===== config.mk =====
export PLATFORM = ihp-sg13g2
export DESIGN_NAME = tile_tick_scheduler_flat
export DESIGN_NICKNAME = d
export VERILOG_FILES = /design/src/rtl/tile_sched_pkg.sv /design/src/rtl/tile_tick_scheduler_if.sv /design/src/rtl/tile_tick_scheduler_mod_divider.sv /design/src/rtl/tile_tick_scheduler.sv /design/src/flat_wrapper.sv
export SDC_FILE = /design/constraint.sdc
export NUM_CORES = 1
export LEC_CHECK = 0
export BUFFER_PORTS_ARGS = -buffer_cell sg13g2_buf_1
export CORE_ASPECT_RATIO = 1.2
export CORE_MARGIN = 20
export CORE_UTILIZATION = 64
export DETAILED_ROUTE_END_ITERATION = 6
export MAX_ROUTING_LAYER = Metal4
export PLACE_DENSITY = 0.91
export SYNTH_ARGS = -nofsm -noshare
export SYNTH_HDL_FRONTEND = slang
export SYNTH_SLANG_ARGS = --single-unit

===== constraint.sdc =====
create_clock -name clk -period 2.6 [get_ports clk]
set_clock_uncertainty 0.1 [all_clocks]
set_input_delay 0 -clock clk [delete_from_list [all_inputs] [get_ports clk]]
set_output_delay 0 -clock clk [all_outputs]
set_load 0.1 [all_outputs]

===== src/rtl/tile_sched_pkg.sv =====
// Shared types and constants for the tile tick scheduler: game-state encoding,
// lane LFSR seed/taps and datapath widths.
package tile_sched_pkg;

    localparam int PERIOD_W = 8;
    localparam int SCORE_W  = 16;

    typedef enum logic [1:0] {
        ST_IDLE   = 2'd0,
        ST_RUN    = 2'd1,
        ST_PAUSED = 2'd2,
        ST_OVER   = 2'd3
    } state_e;

    localparam logic [7:0] LFSR_SEED = 8'hA5;
    // x^8+x^6+x^5+x^4+1, Fibonacci form: feedback is XOR of bits 7,5,4,3
    localparam logic [7:0] LFSR_TAPS = 8'b1011_1000;

    function automatic logic [7:0] lfsr_next(input logic [7:0] s);
        return {s[6:0], ^(s & LFSR_TAPS)};
    endfunction

endpackage


===== src/rtl/tile_tick_scheduler_if.sv =====
// Control/status bundle between the input logic (master) and the tick scheduler (slave).
// Inputs are level/pulse signals; all scheduler outputs are registered.
interface tile_tick_scheduler_if;
    import tile_sched_pkg::*;

    logic                start;
    logic                pause_btn;
    logic                miss;
    logic                scroll_tick;
    logic                row_spawn;
    logic [1:0]          spawn_lane;
    logic [1:0]          state;
    logic [PERIOD_W-1:0] period;
    logic [SCORE_W-1:0]  rows_spawned;

    modport master (
        output start, pause_btn, miss,
        input  scroll_tick, row_spawn, spawn_lane, state, period, rows_spawned
    );

    modport slave (
        input  start, pause_btn, miss,
        output scroll_tick, row_spawn, spawn_lane, state, period, rows_spawned
    );

endinterface


===== src/rtl/tile_tick_scheduler_mod_divider.sv =====
// Modulo-period counter: last_hit is the same-cycle wrap strobe, tick follows it one clock later.
// No backpressure; cnt_en freezes the count, cnt_clr restarts it from zero.
module mod_divider #(
    parameter int W = 8
) (
    input  logic         clk,
    input  logic         reset,
    input  logic         cnt_en,
    input  logic         cnt_clr,
    input  logic [W-1:0] period,
    output logic         last_hit,
    output logic         tick
);

    localparam logic [W-1:0] ONE = W'(1);

    logic [W-1:0] cnt_q, cnt_d;
    logic         tick_q, tick_d;

    always_comb begin
        // >= keeps the counter bounded even if the period ever shrinks under it
        last_hit = cnt_en && !cnt_clr && (cnt_q >= (period - ONE));
        cnt_d    = cnt_q;
        if (cnt_clr) begin
            cnt_d = '0;
        end else if (last_hit) begin
            cnt_d = '0;
        end else if (cnt_en) begin
            cnt_d = cnt_q + ONE;
        end
        tick_d = last_hit;
    end

    always_ff @(posedge clk or posedge reset) begin
        if (reset) begin
            cnt_q  <= '0;
            tick_q <= 1'b0;
        end else begin
            cnt_q  <= cnt_d;
            tick_q <= tick_d;
        end
    end

    assign tick = tick_q;

endmodule


===== src/rtl/tile_tick_scheduler.sv =====
// Game-tempo controller: state FSM, tick divider, row spawn with LFSR lane, speed ramp.
// One-clock registered outputs; no backpressure, miss/pause/start act the cycle they are sampled.
module tile_tick_scheduler
    import tile_sched_pkg::*;
#(
    parameter int PERIOD_INIT   = 200,
    parameter int PERIOD_MIN    = 40,
    parameter int PERIOD_STEP   = 8,
    parameter int TICKS_PER_ROW = 16,
    parameter int RAMP_ROWS     = 10
) (
    input  logic                   clk,
    input  logic                   reset,
    tile_tick_scheduler_if.slave   bus
);

    localparam logic [PERIOD_W-1:0] P_INIT   = PERIOD_W'(PERIOD_INIT);
    localparam logic [PERIOD_W-1:0] P_MIN    = PERIOD_W'(PERIOD_MIN);
    localparam logic [PERIOD_W:0]   P_STEP   = (PERIOD_W + 1)'(PERIOD_STEP);
    localparam logic [7:0]          ROW_LAST = 8'(TICKS_PER_ROW - 1);
    localparam logic [7:0]          RAMP_LAST = 8'(RAMP_ROWS - 1);
    localparam logic [SCORE_W-1:0]  SCORE_ONE = SCORE_W'(1);

    state_e              state_q, state_d;
    logic                pause_q, pause_d;
    logic [PERIOD_W-1:0] period_q, period_d;
    logic [7:0]          row_q, row_d;
    logic [7:0]          ramp_q, ramp_d;
    logic [7:0]          lfsr_q, lfsr_d;
    logic [SCORE_W-1:0]  rows_q, rows_d;
    logic                spawn_q, spawn_d;
    logic [1:0]          lane_q, lane_d;

    logic                pause_rise;
    logic                new_game;
    logic                run_go;
    logic                div_last;
    logic                div_tick;
    logic                spawn;
    logic [PERIOD_W:0]   period_diff;
    logic [PERIOD_W-1:0] period_ramp;

    mod_divider #(.W(PERIOD_W)) u_div (
        .clk      (clk),
        .reset    (reset),
        .cnt_en   (run_go),
        .cnt_clr  (new_game),
        .period   (period_q),
        .last_hit (div_last),
        .tick     (div_tick)
    );

    always_comb begin
        pause_rise = bus.pause_btn & ~pause_q;
        new_game   = bus.start && (state_q == ST_IDLE || state_q == ST_OVER);
        // miss and a pause edge both pre-empt the divider in the cycle they arrive
        run_go     = (state_q == ST_RUN) && !bus.miss && !pause_rise;
        spawn      = div_last && (row_q == ROW_LAST);

        period_diff = {1'b0, period_q} - P_STEP;
        period_ramp = (period_diff[PERIOD_W] || (period_diff[PERIOD_W-1:0] < P_MIN))
                      ? P_MIN : period_diff[PERIOD_W-1:0];

        state_d  = state_q;
        pause_d  = bus.pause_btn;
        period_d = period_q;
        row_d    = row_q;
        ramp_d   = ramp_q;
        lfsr_d   = lfsr_q;
        rows_d   = rows_q;
        spawn_d  = spawn;
        lane_d   = lane_q;

        case (state_q)
            ST_IDLE, ST_OVER: if (bus.start) state_d = ST_RUN;
            ST_RUN: begin
                if (bus.miss)       state_d = ST_OVER;
                else if (pause_rise) state_d = ST_PAUSED;
            end
            ST_PAUSED: begin
                if (bus.miss)       state_d = ST_OVER;
                else if (pause_rise) state_d = ST_RUN;
            end
            default: state_d = ST_IDLE;
        endcase

        if (new_game) begin
            period_d = P_INIT;
            row_d    = '0;
            ramp_d   = '0;
            rows_d   = '0;
            lfsr_d   = LFSR_SEED;
        end

        if (div_last) begin
            row_d = spawn ? 8'd0 : row_q + 8'd1;
        end

        if (spawn) begin
            lane_d = lfsr_q[1:0];
            lfsr_d = lfsr_next(lfsr_q);
            rows_d = (rows_q == '1) ? rows_q : rows_q + SCORE_ONE;
            if (ramp_q == RAMP_LAST) begin
                ramp_d   = '0;
                period_d = period_ramp;
            end else begin
                ramp_d = ramp_q + 8'd1;
            end
        end
    end

    always_ff @(posedge clk or posedge reset) begin
        if (reset) begin
            state_q  <= ST_IDLE;
            pause_q  <= 1'b0;
            period_q <= P_INIT;
            row_q    <= '0;
            ramp_q   <= '0;
            lfsr_q   <= LFSR_SEED;
            rows_q   <= '0;
            spawn_q  <= 1'b0;
            lane_q   <= '0;
        end else begin
            state_q  <= state_d;
            pause_q  <= pause_d;
            period_q <= period_d;
            row_q    <= row_d;
            ramp_q   <= ramp_d;
            lfsr_q   <= lfsr_d;
            rows_q   <= rows_d;
            spawn_q  <= spawn_d;
            lane_q   <= lane_d;
        end
    end

    assign bus.scroll_tick  = div_tick;
    assign bus.row_spawn    = spawn_q;
    assign bus.spawn_lane   = lane_q;
    assign bus.state        = state_q;
    assign bus.period       = period_q;
    assign bus.rows_spawned = rows_q;

endmodule


===== src/flat_wrapper.sv =====
// flat-port wrapper written by rule: the top's interface ports become plain ports
module tile_tick_scheduler_flat import tile_sched_pkg::*;
#(
    parameter int PERIOD_INIT   = 200,
    parameter int PERIOD_MIN    = 40,
    parameter int PERIOD_STEP   = 8,
    parameter int TICKS_PER_ROW = 16,
    parameter int RAMP_ROWS     = 10
)
  (clk, reset, bus_start, bus_pause_btn, bus_miss, bus_scroll_tick, bus_row_spawn, bus_spawn_lane, bus_state, bus_period, bus_rows_spawned);
  tile_tick_scheduler_if bus_i ();
  input  logic clk;
  input  logic reset;
  input wire logic [$bits(bus_i.start)-1:0] bus_start;
  input wire logic [$bits(bus_i.pause_btn)-1:0] bus_pause_btn;
  input wire logic [$bits(bus_i.miss)-1:0] bus_miss;
  output wire logic [$bits(bus_i.scroll_tick)-1:0] bus_scroll_tick;
  output wire logic [$bits(bus_i.row_spawn)-1:0] bus_row_spawn;
  output wire logic [$bits(bus_i.spawn_lane)-1:0] bus_spawn_lane;
  output wire logic [$bits(bus_i.state)-1:0] bus_state;
  output wire logic [$bits(bus_i.period)-1:0] bus_period;
  output wire logic [$bits(bus_i.rows_spawned)-1:0] bus_rows_spawned;
  assign bus_i.start = bus_start;
  assign bus_i.pause_btn = bus_pause_btn;
  assign bus_i.miss = bus_miss;
  assign bus_scroll_tick = bus_i.scroll_tick;
  assign bus_row_spawn = bus_i.row_spawn;
  assign bus_spawn_lane = bus_i.spawn_lane;
  assign bus_state = bus_i.state;
  assign bus_period = bus_i.period;
  assign bus_rows_spawned = bus_i.rows_spawned;
  tile_tick_scheduler #(.PERIOD_INIT(PERIOD_INIT), .PERIOD_MIN(PERIOD_MIN), .PERIOD_STEP(PERIOD_STEP), .TICKS_PER_ROW(TICKS_PER_ROW), .RAMP_ROWS(RAMP_ROWS)) u_core (.clk(clk), .reset(reset), .bus(bus_i));
endmodule

==> parameters.txt, run 1 <==
Parameter                              Value

Worst setup path
  R2R Path End ... u_core.lfsr_q[6]
  Sort of element at the start of the critical path ... flop
  Arrival time at the worst endpoint ... 2430 ps
  Critical path start-end classification ... flop to flop
  Reg-to-reg startpoint ... u_core.bus.period[0]
  R2R depth ... 11
  Worst Setup End Kind ... flop
  CP required ... 2690 ps
  Worst reg-to-reg setup slack ... around 260 ps
  Worst Path Max Fanout ... 8

Synthesis
  Share of the synthesized area in the top cell type ... 48.09%
  Most instantiated flip-flop cell in the synthesis netlist ... sg13g2_dfrbpq_1
  Avg Synthesized Cell Area ... about 16 um^2
  Syn_nets ... about 410
  Sequential-to-total area share from yosys stat ... 48.09%
  Cell count after synthesis ... approximately 400
  Cell types occupying the most area after synthesis ... sg13g2_dfrbpq_1 48%, sg13g2_a21o_1 6.3%, sg13g2_o21ai_1 5.7%
  Flip-flop and latch count after synthesis ... 63
  Synthesis Warnings ... 1
  Cell taking the most area after synthesis ... sg13g2_dfrbpq_1
  Netlist area before placement ... around 6400 um^2
  Distinct cell type count of the synthesized netlist ... 34

Floorplan
  Height of the die ... approximately 150 um
  Total core area ... 9653 um^2
  Number of well taps ... 0
  Effective utilization at floorplan ... 66.48%
  Number of ports placed on the die boundary ... 35
  Width of the die ... 131.4 um
  Total die area ... 19670 um^2
  Number of cell rows ... 28

Pwr
  Cell leakage power ... a little under 0.2 uW
  Maximum vdd drop ... 0.005423 V
  Power per cell area ... about 310 nW/um^2

Global route
  Pin count of the biggest net entering global routing ... 17
  GR Overflow Total ... 0
  Vias in the first global route ... 2951
  Number of antenna violations at the first check in global routing ... 0
  Combined global-route utilization of all metal layers ... 11.65%
  First-pass GRT wire length ... roughly 19000 um

Route
  Post-route antenna net violation count ... 0
  Via Count ... ~3.1k
  Detailed router's first-iteration violation count ... 230
  Drt first pass iters ... 5
  Total length of routed wires ... 11420 um
  DR vias/cell ... approximately 6.6
  Routed length per instance ... between 20 and 25 um
  Detailed-route DRC error count ... 0

Clocking
  Clock root buffer ... sg13g2_buf_4
  Hold buffer count at CTS ... 4
  Insertion delay to the later sink of the worst-skew pair ... about 330 ps
  PostCTS Resize Cnt ... 0
  Inserted Clock Buffers ... 17
  CTS sink cnt ... 63
  CTS tree ... done
  Clock transition at the register clock pins on the worst setup and hold paths after CTS ... around 30 ps
  Setup fix buffers added after clock tree synthesis ... 0
  Number of H-tree levels ... 4
  Clock buffer depth ... 2

Min path
  Launch instance of the worst min-delay path ... bus_pause_btn
  HP Class ... input port to flop
  Hold endpoint ... u_core.pause_q
  Hold Path Cell Cnt ... 2

Placement
  Weighted congestion at the end of routability-driven global placement ... 0.6486
  Number of buffers added on ports ... 34
  Post-place instance area ... 6713 um^2
  Final HPWL DP ... 8489 um

Timing
  Achievable frequency ... approximately 430 MHz
  Final Slew Violations ... 0
  Number of max-fanout violations in the final report ... 1
  Rel. slew slack ... approximately four fifths
  Total negative slack ... 0 ps
  Time the worst path needs with I/O delays and setup ... 2343 ps
  Part of the cycle the worst path needs ... 90.10%
  Hold violation total from the final report ... 0
  Setup repair after global routing missed its margin ... false
  Transition time at the pin with the least slew margin ... approximately 470 ps
  Total of endpoints with negative setup slack in the final report ... 0

Layout
  Share of cells above drive strength 1 ... about 5.5%
  Total Nets Final ... around 480
  Design Area, Final ... between 7000 and 8000 um^2
  Post-synthesis to final-layout area growth ... 11.82%
  Fill cell instance count of the final layout ... around 430
  Number of antenna repair diodes ... 0
  Area taken by multi-input logic gates ... 3003 um^2
  FF/Latch Area ... 3086 um^2

Run status
  Status ... finished, violations left
  Violations in the final reports ... fanout limit

Job
  Max-cap violations ... 0
state kept, by name, summed over array words and instances, names as in the netlist:
register,flops
u_core.lfsr_q,8
u_core.bus.rows_spawned,16
u_core.row_q,8
u_core.bus.period,8
u_core.bus.state,2
u_core.u_div.cnt_q,8
u_core.bus.spawn_lane,2
u_core.bus.row_spawn,1
u_core.ramp_q,8
u_core.pause_q,1
u_core.u_div.tick,1
per-stage QoR:
step | cells | total power, uW | utilization, % | hold WS [ps] | setup WS [ps]
global placement | 449 | 1502 | 69.55 | -5.947 | 482.7
CTS | 471 | 2231 | 74.34 | 28.71 | 291.1
floorplan | 401 | 1473 | - | -67.77 | 592.8
global route | 471 | 2289 | 74.34 | 37.66 | 87.13
finish | 471 | 2223 | 74.34 | 49.40 | 257.4
detailed placement | 449 | 1508 | 69.55 | -2.956 | 317.3
how the worst max path moves through the flow:
stage | from | endpoint | slack (ps) | cells past startpoint
after CTS | u_core.bus.period[0] | u_core.lfsr_q[6] | 290 | 11
after global placement | u_core.bus.period[0] | u_core.lfsr_q[4] | 480 | 11
final | u_core.bus.period[0] | u_core.lfsr_q[6] | 260 | 11
after detailed placement | u_core.bus.period[0] | u_core.lfsr_q[6] | 320 | 11
after floorplan | u_core.bus.rows_spawned[0] | u_core.bus.rows_spawned[11] | 590 | 11
after global routing | u_core.bus.period[0] | u_core.lfsr_q[4] | 90 | 11
cell type report:
type | count | area share, %
flip-flops and latches | 63 | 43.01
repair buffers | 68 | 7.408
clock buffers | 17 | 5.461
inverters | 28 | 2.200
clock inverters | 1 | 0.07585
multi-input cells | 294 | 41.85
where the power goes:
| group | switching, uW | internal (uW) |
|---|---|---|
| Clock | 258 | 463 |
| Sequential | 14.5 | 1330 |
| Combinational | 110 | 45.7 |
| Total | 382 | 1840 |
cell usage after synthesis, types with 8 or more instances:
cell type	count
sg13g2_dfrbpq_1	63
sg13g2_o21ai_1	40
sg13g2_nand2_1	34
sg13g2_a21o_1	32
sg13g2_inv_1	27
sg13g2_a21oi_1	25
sg13g2_nand3_1	23
sg13g2_nand2b_1	20
sg13g2_nor2_1	20
sg13g2_nor3_1	13
sg13g2_xnor2_1	11
sg13g2_and2_1	10
sg13g2_buf_2	8
metal layers:
metal   track usage (%)  part of all wire (%)  routed length, um
Metal3            11.68                    40               4626
Metal4           0.1970                   5.8                657
Metal5                -                     0                  0
Metal2            23.05                    54               6139
cells in the final DEF (no fill, tap or decap), drive strengths merged:
cell type    count
a21o            32
a21oi           25
a221oi           6
a22oi            3
and2            10
and3             5
buf             81
dfrbpq          63
dlygate4sd3      4
inv             29
mux2             6
nand2           35
nand2b          21
nand3           23
nand3b           5
nand4            7
nor2            21
nor2b            3
nor3            16
nor4             6
o21ai           40
or2              7
or3              1
or4              4
xnor2           11
xor2             7
cell families (layout without fill, tap and decap cells):
logic type | count (synthesis) | in the layout | share of synthesized area (%)
xor+xnor | 18 | 18 | 4.071
flops | 63 | 63 | 48.09
buf+inv | 44 | 114 | 5.117
mux | 6 | 6 | 1.696
simple gates | 164 | 164 | 23.64
compound gates | 106 | 106 | 17.39
critical path: stages (launching register included):
cell,delay (ps)
sg13g2_dfrbpq_1,230
sg13g2_or3_1,230
sg13g2_nor3_2,170
sg13g2_mux2_1,200
sg13g2_nand4_1,80
sg13g2_a21oi_1,70
sg13g2_o21ai_1,400
sg13g2_buf_1,240
sg13g2_buf_2,140
sg13g2_buf_1,160
sg13g2_nand3_1,120
sg13g2_o21ai_1,60
Note: power is estimated with default switching activity, not from simulation.
==> run 2: changes to the inputs <==
Settings changed: CORE_UTILIZATION 64 to 65, CTS_BUF_LIST set to sg13g2_buf_8, PLACE_DENSITY 0.91 to 0.93.
==> run 2 against run 1 <==
Effect of this change: combinational power about the same; the run still ends with fanout limit unresolved; critical path type unchanged; wire length increased by 0.72%; critical path depth increased by 1; utilization increased by 0.56 points; non-clock buffer count decreased by 3; flip-flop and latch count unchanged; count of clock-buffer cells in the layout unchanged.
==> parameters.txt, run 2 (synthesis gave the netlist of run 1 again) <==
Parameter                              Value

Run status
  Status ... finished, violations left
  Violations in the final reports ... fanout limit

Clocking
  Insertion delay to the later sink of the worst-skew pair ... 220 ps (-110 ps)
  CTS tree ... done
  Clock transition at the register clock pins on the worst setup and hold paths after CTS ... 30 ps (about the same)
  Clock root buffer ... sg13g2_buf_8
  Number of H-tree levels ... 4 (unchanged)
  CTS sink cnt ... 63 (unchanged)
  Setup fix buffers added after clock tree synthesis ... 0 (unchanged)
  Clock buffer depth ... 2 (unchanged)
  PostCTS Resize Cnt ... 0 (unchanged)
  Inserted Clock Buffers ... 17 (unchanged)

Placement
  Weighted congestion at the end of routability-driven global placement ... 0.6598 (+1.7%)
  Final HPWL DP ... 8397 um (-1.1%)
  Number of buffers added on ports ... 34 (unchanged)
  Post-place instance area ... 6699 um^2 (-0.22%)

Timing
  Hold violation total from the final report ... 0 (unchanged)
  Rel. slew slack ... 82.17% (+0.80 points)
  Number of max-fanout violations in the final report ... 1 (unchanged)
  Final Slew Violations ... 0 (unchanged)
  Setup repair after global routing missed its margin ... false
  Part of the cycle the worst path needs ... 87.63% (-2.5 points)
  Total negative slack ... 0 ps (unchanged)
  Achievable frequency ... 438.9 MHz (+2.8%)
  Total of endpoints with negative setup slack in the final report ... 0 (unchanged)
  Time the worst path needs with I/O delays and setup ... 2278 ps (-64.22 ps)
  Transition time at the pin with the least slew margin ... 447.1 ps (-20.14 ps)

Floorplan
  Number of well taps ... 0 (unchanged)
  Height of the die ... 148.8 um (-0.57%)
  Width of the die ... 130.7 um (-0.54%)
  Number of cell rows ... 28 (unchanged)
  Effective utilization at floorplan ... 67.19% (+0.71 points)
  Total core area ... 9551 um^2 (-1.1%)
  Total die area ... 19450 um^2 (-1.1%)
  Number of ports placed on the die boundary ... 35 (unchanged)

Worst setup path
  Arrival time at the worst endpoint ... 2280 ps (-150 ps)
  Worst Setup End Kind ... flop
  Worst reg-to-reg setup slack ... 320 ps (+60 ps)
  Critical path's slowest cell ... sg13g2_o21ai_1
  Worst Path Max Fanout ... 7 (-1)
  Reg-to-reg startpoint ... u_core.bus.period[5]
  CP required ... 2610 ps (-80 ps)
  R2R Path End ... u_core.bus.rows_spawned[12]
  Cell repeated most along the worst path ... sg13g2_buf_1
  List of cells traversed by the critical path ... buf_2 > nand2b_1 > nor3_2 > mux2_1 > nand4_1 > a21oi_1 > o21ai_1 > buf_1 > buf_1 > buf_1 > nor3_1 > a21o_1
  R2R depth ... 12 (+1)
  CP endpoint ... u_core.bus.rows_spawned[12]
  Sort of element at the start of the critical path ... flop
  Largest incremental delay on the critical path ... 240 ps (-160 ps)
  Critical path start-end classification ... flop to flop
  Crit path launch ... u_core.bus.period[5]

Global route
  Combined global-route utilization of all metal layers ... 11.85% (+0.21 points)
  Vias in the first global route ... 3031 (+2.7%)
  First-pass GRT wire length ... 18690 um (+0.78%)
  Number of antenna violations at the first check in global routing ... 0 (unchanged)
  Pin count of the biggest net entering global routing ... 17 (unchanged)
  GR Overflow Total ... 0 (unchanged)

Layout
  Share of cells above drive strength 1 ... 5.556% (+0.035 points)
  Most common library cell in the layout ignoring fill and taps ... sg13g2_dfrbpq_1
  Design Area, Final ... 7154 um^2 (-0.30%)
  Fill cell instance count of the final layout ... 397 (-8.1%)
  Max FFs per register ... 16 (unchanged)
  Top library cells by usage in the layout, fill and taps aside ... 63 x sg13g2_dfrbpq_1, 61 x sg13g2_buf_1, 40 x sg13g2_o21ai_1, 34 x sg13g2_nand2_1, 32 x sg13g2_a21o_1
  Post-synthesis to final-layout area growth ... 11.48%
  Total Nets Final ... 474 (-0.63%)
  Number of antenna repair diodes ... 0 (unchanged)

Job
  Max-cap violations ... 0 (unchanged)

Route
  Post-route antenna net violation count ... 0 (unchanged)
  Total length of routed wires ... 11510 um (+0.72%)
  Routed length per instance ... 24.58 um (+1.4%)
  DR vias/cell ... 6.707 (+1.2%)
  Via Count ... 3139 (+0.58%)
  Detailed router's first-iteration violation count ... 170 (-26%)
  Drt first pass iters ... 4 (-1)
  Detailed-route DRC error count ... 0 (unchanged)

Pwr
  Maximum vdd drop ... 0.003113 V (-43%)
  Cell leakage power ... 0.1928 uW (-1.1%)
  Power per cell area ... 313.6 nW/um^2 (+1.2%)

Min path
  HP Class ... input port to asynchronous set/reset pin
## run 2: cell types whose count changed in the layout (fill, tap and decap cells not counted), sizes merged
cell	delta
buf	-2
dlygate4sd3	-1
## run 2: final cells by class
cell class | instances | area (um^2) | area share (%)
Sequential cell | 63 | 3086 | 43.14
Multi-Input combinational cell | 294 | 3003 | 41.97
Timing Repair Buffer | 65 | 500.8 | 7.000
Clock buffer | 17 | 401.0 | 5.605
Inverter | 28 | 157.9 | 2.206
Clock inverter | 1 | 5.443 | 0.07608
## run 2: power by group
part / internal [uW] / switching [uW]
sequential: 1330 / 14.5
combinational: 44.7 / 112
clock: 475 / 265
## run 2: worst min path at each step
stage | to | slack [ps] | cells past startpoint
after global routing | u_core.pause_q | 30 | 2
after floorplan | u_core.pause_q | -70 | 0
final | u_core.pause_q | 30 | 2
after detailed placement | u_core.pause_q | 3 | 1
after global placement | u_core.pause_q | 0.9 | 1
after CTS | u_core.pause_q | 20 | 2
## run 2: per-stage QoR
step	utilization (%)	total power [uW]	instances	hold slack [ps]	setup slack [ps]
2_1_floorplan	-	1473	401	-67.77	592.8
5_1_grt	74.91	2301	468	33.73	148.9
3_5_place_dp	70.14	1507	447	3.068	383.7
3_3_place_gp	70.14	1501	447	0.9005	479.4
6_report	74.91	2244	468	25.61	321.6
4_1_cts	74.91	2251	468	23.14	358.8
## run 2: timing repair
item / 4_1_cts / 5_1_grt
hold buffers: 3 / 0
endpoints found under the setup margin: 0 / 0
endpoints found under the hold margin: 4 / 0
## run 2: metal layers
metal	GRT usage, %	wire (um)	up-vias
Metal1	-	-	1579
Metal2	23.90	6378	1458
Metal3	11.61	4624	102
Metal4	0.1496	502	0
Metal5	-	0	-
## run 2: worst max-delay path: cells and delay by family (launching register included)
kind | cells | cell delay, ps
mux | 1 | 140
flops | 1 | 220
buf+inv | 4 | 600
compound gates | 3 | 520
simple gates | 4 | 590
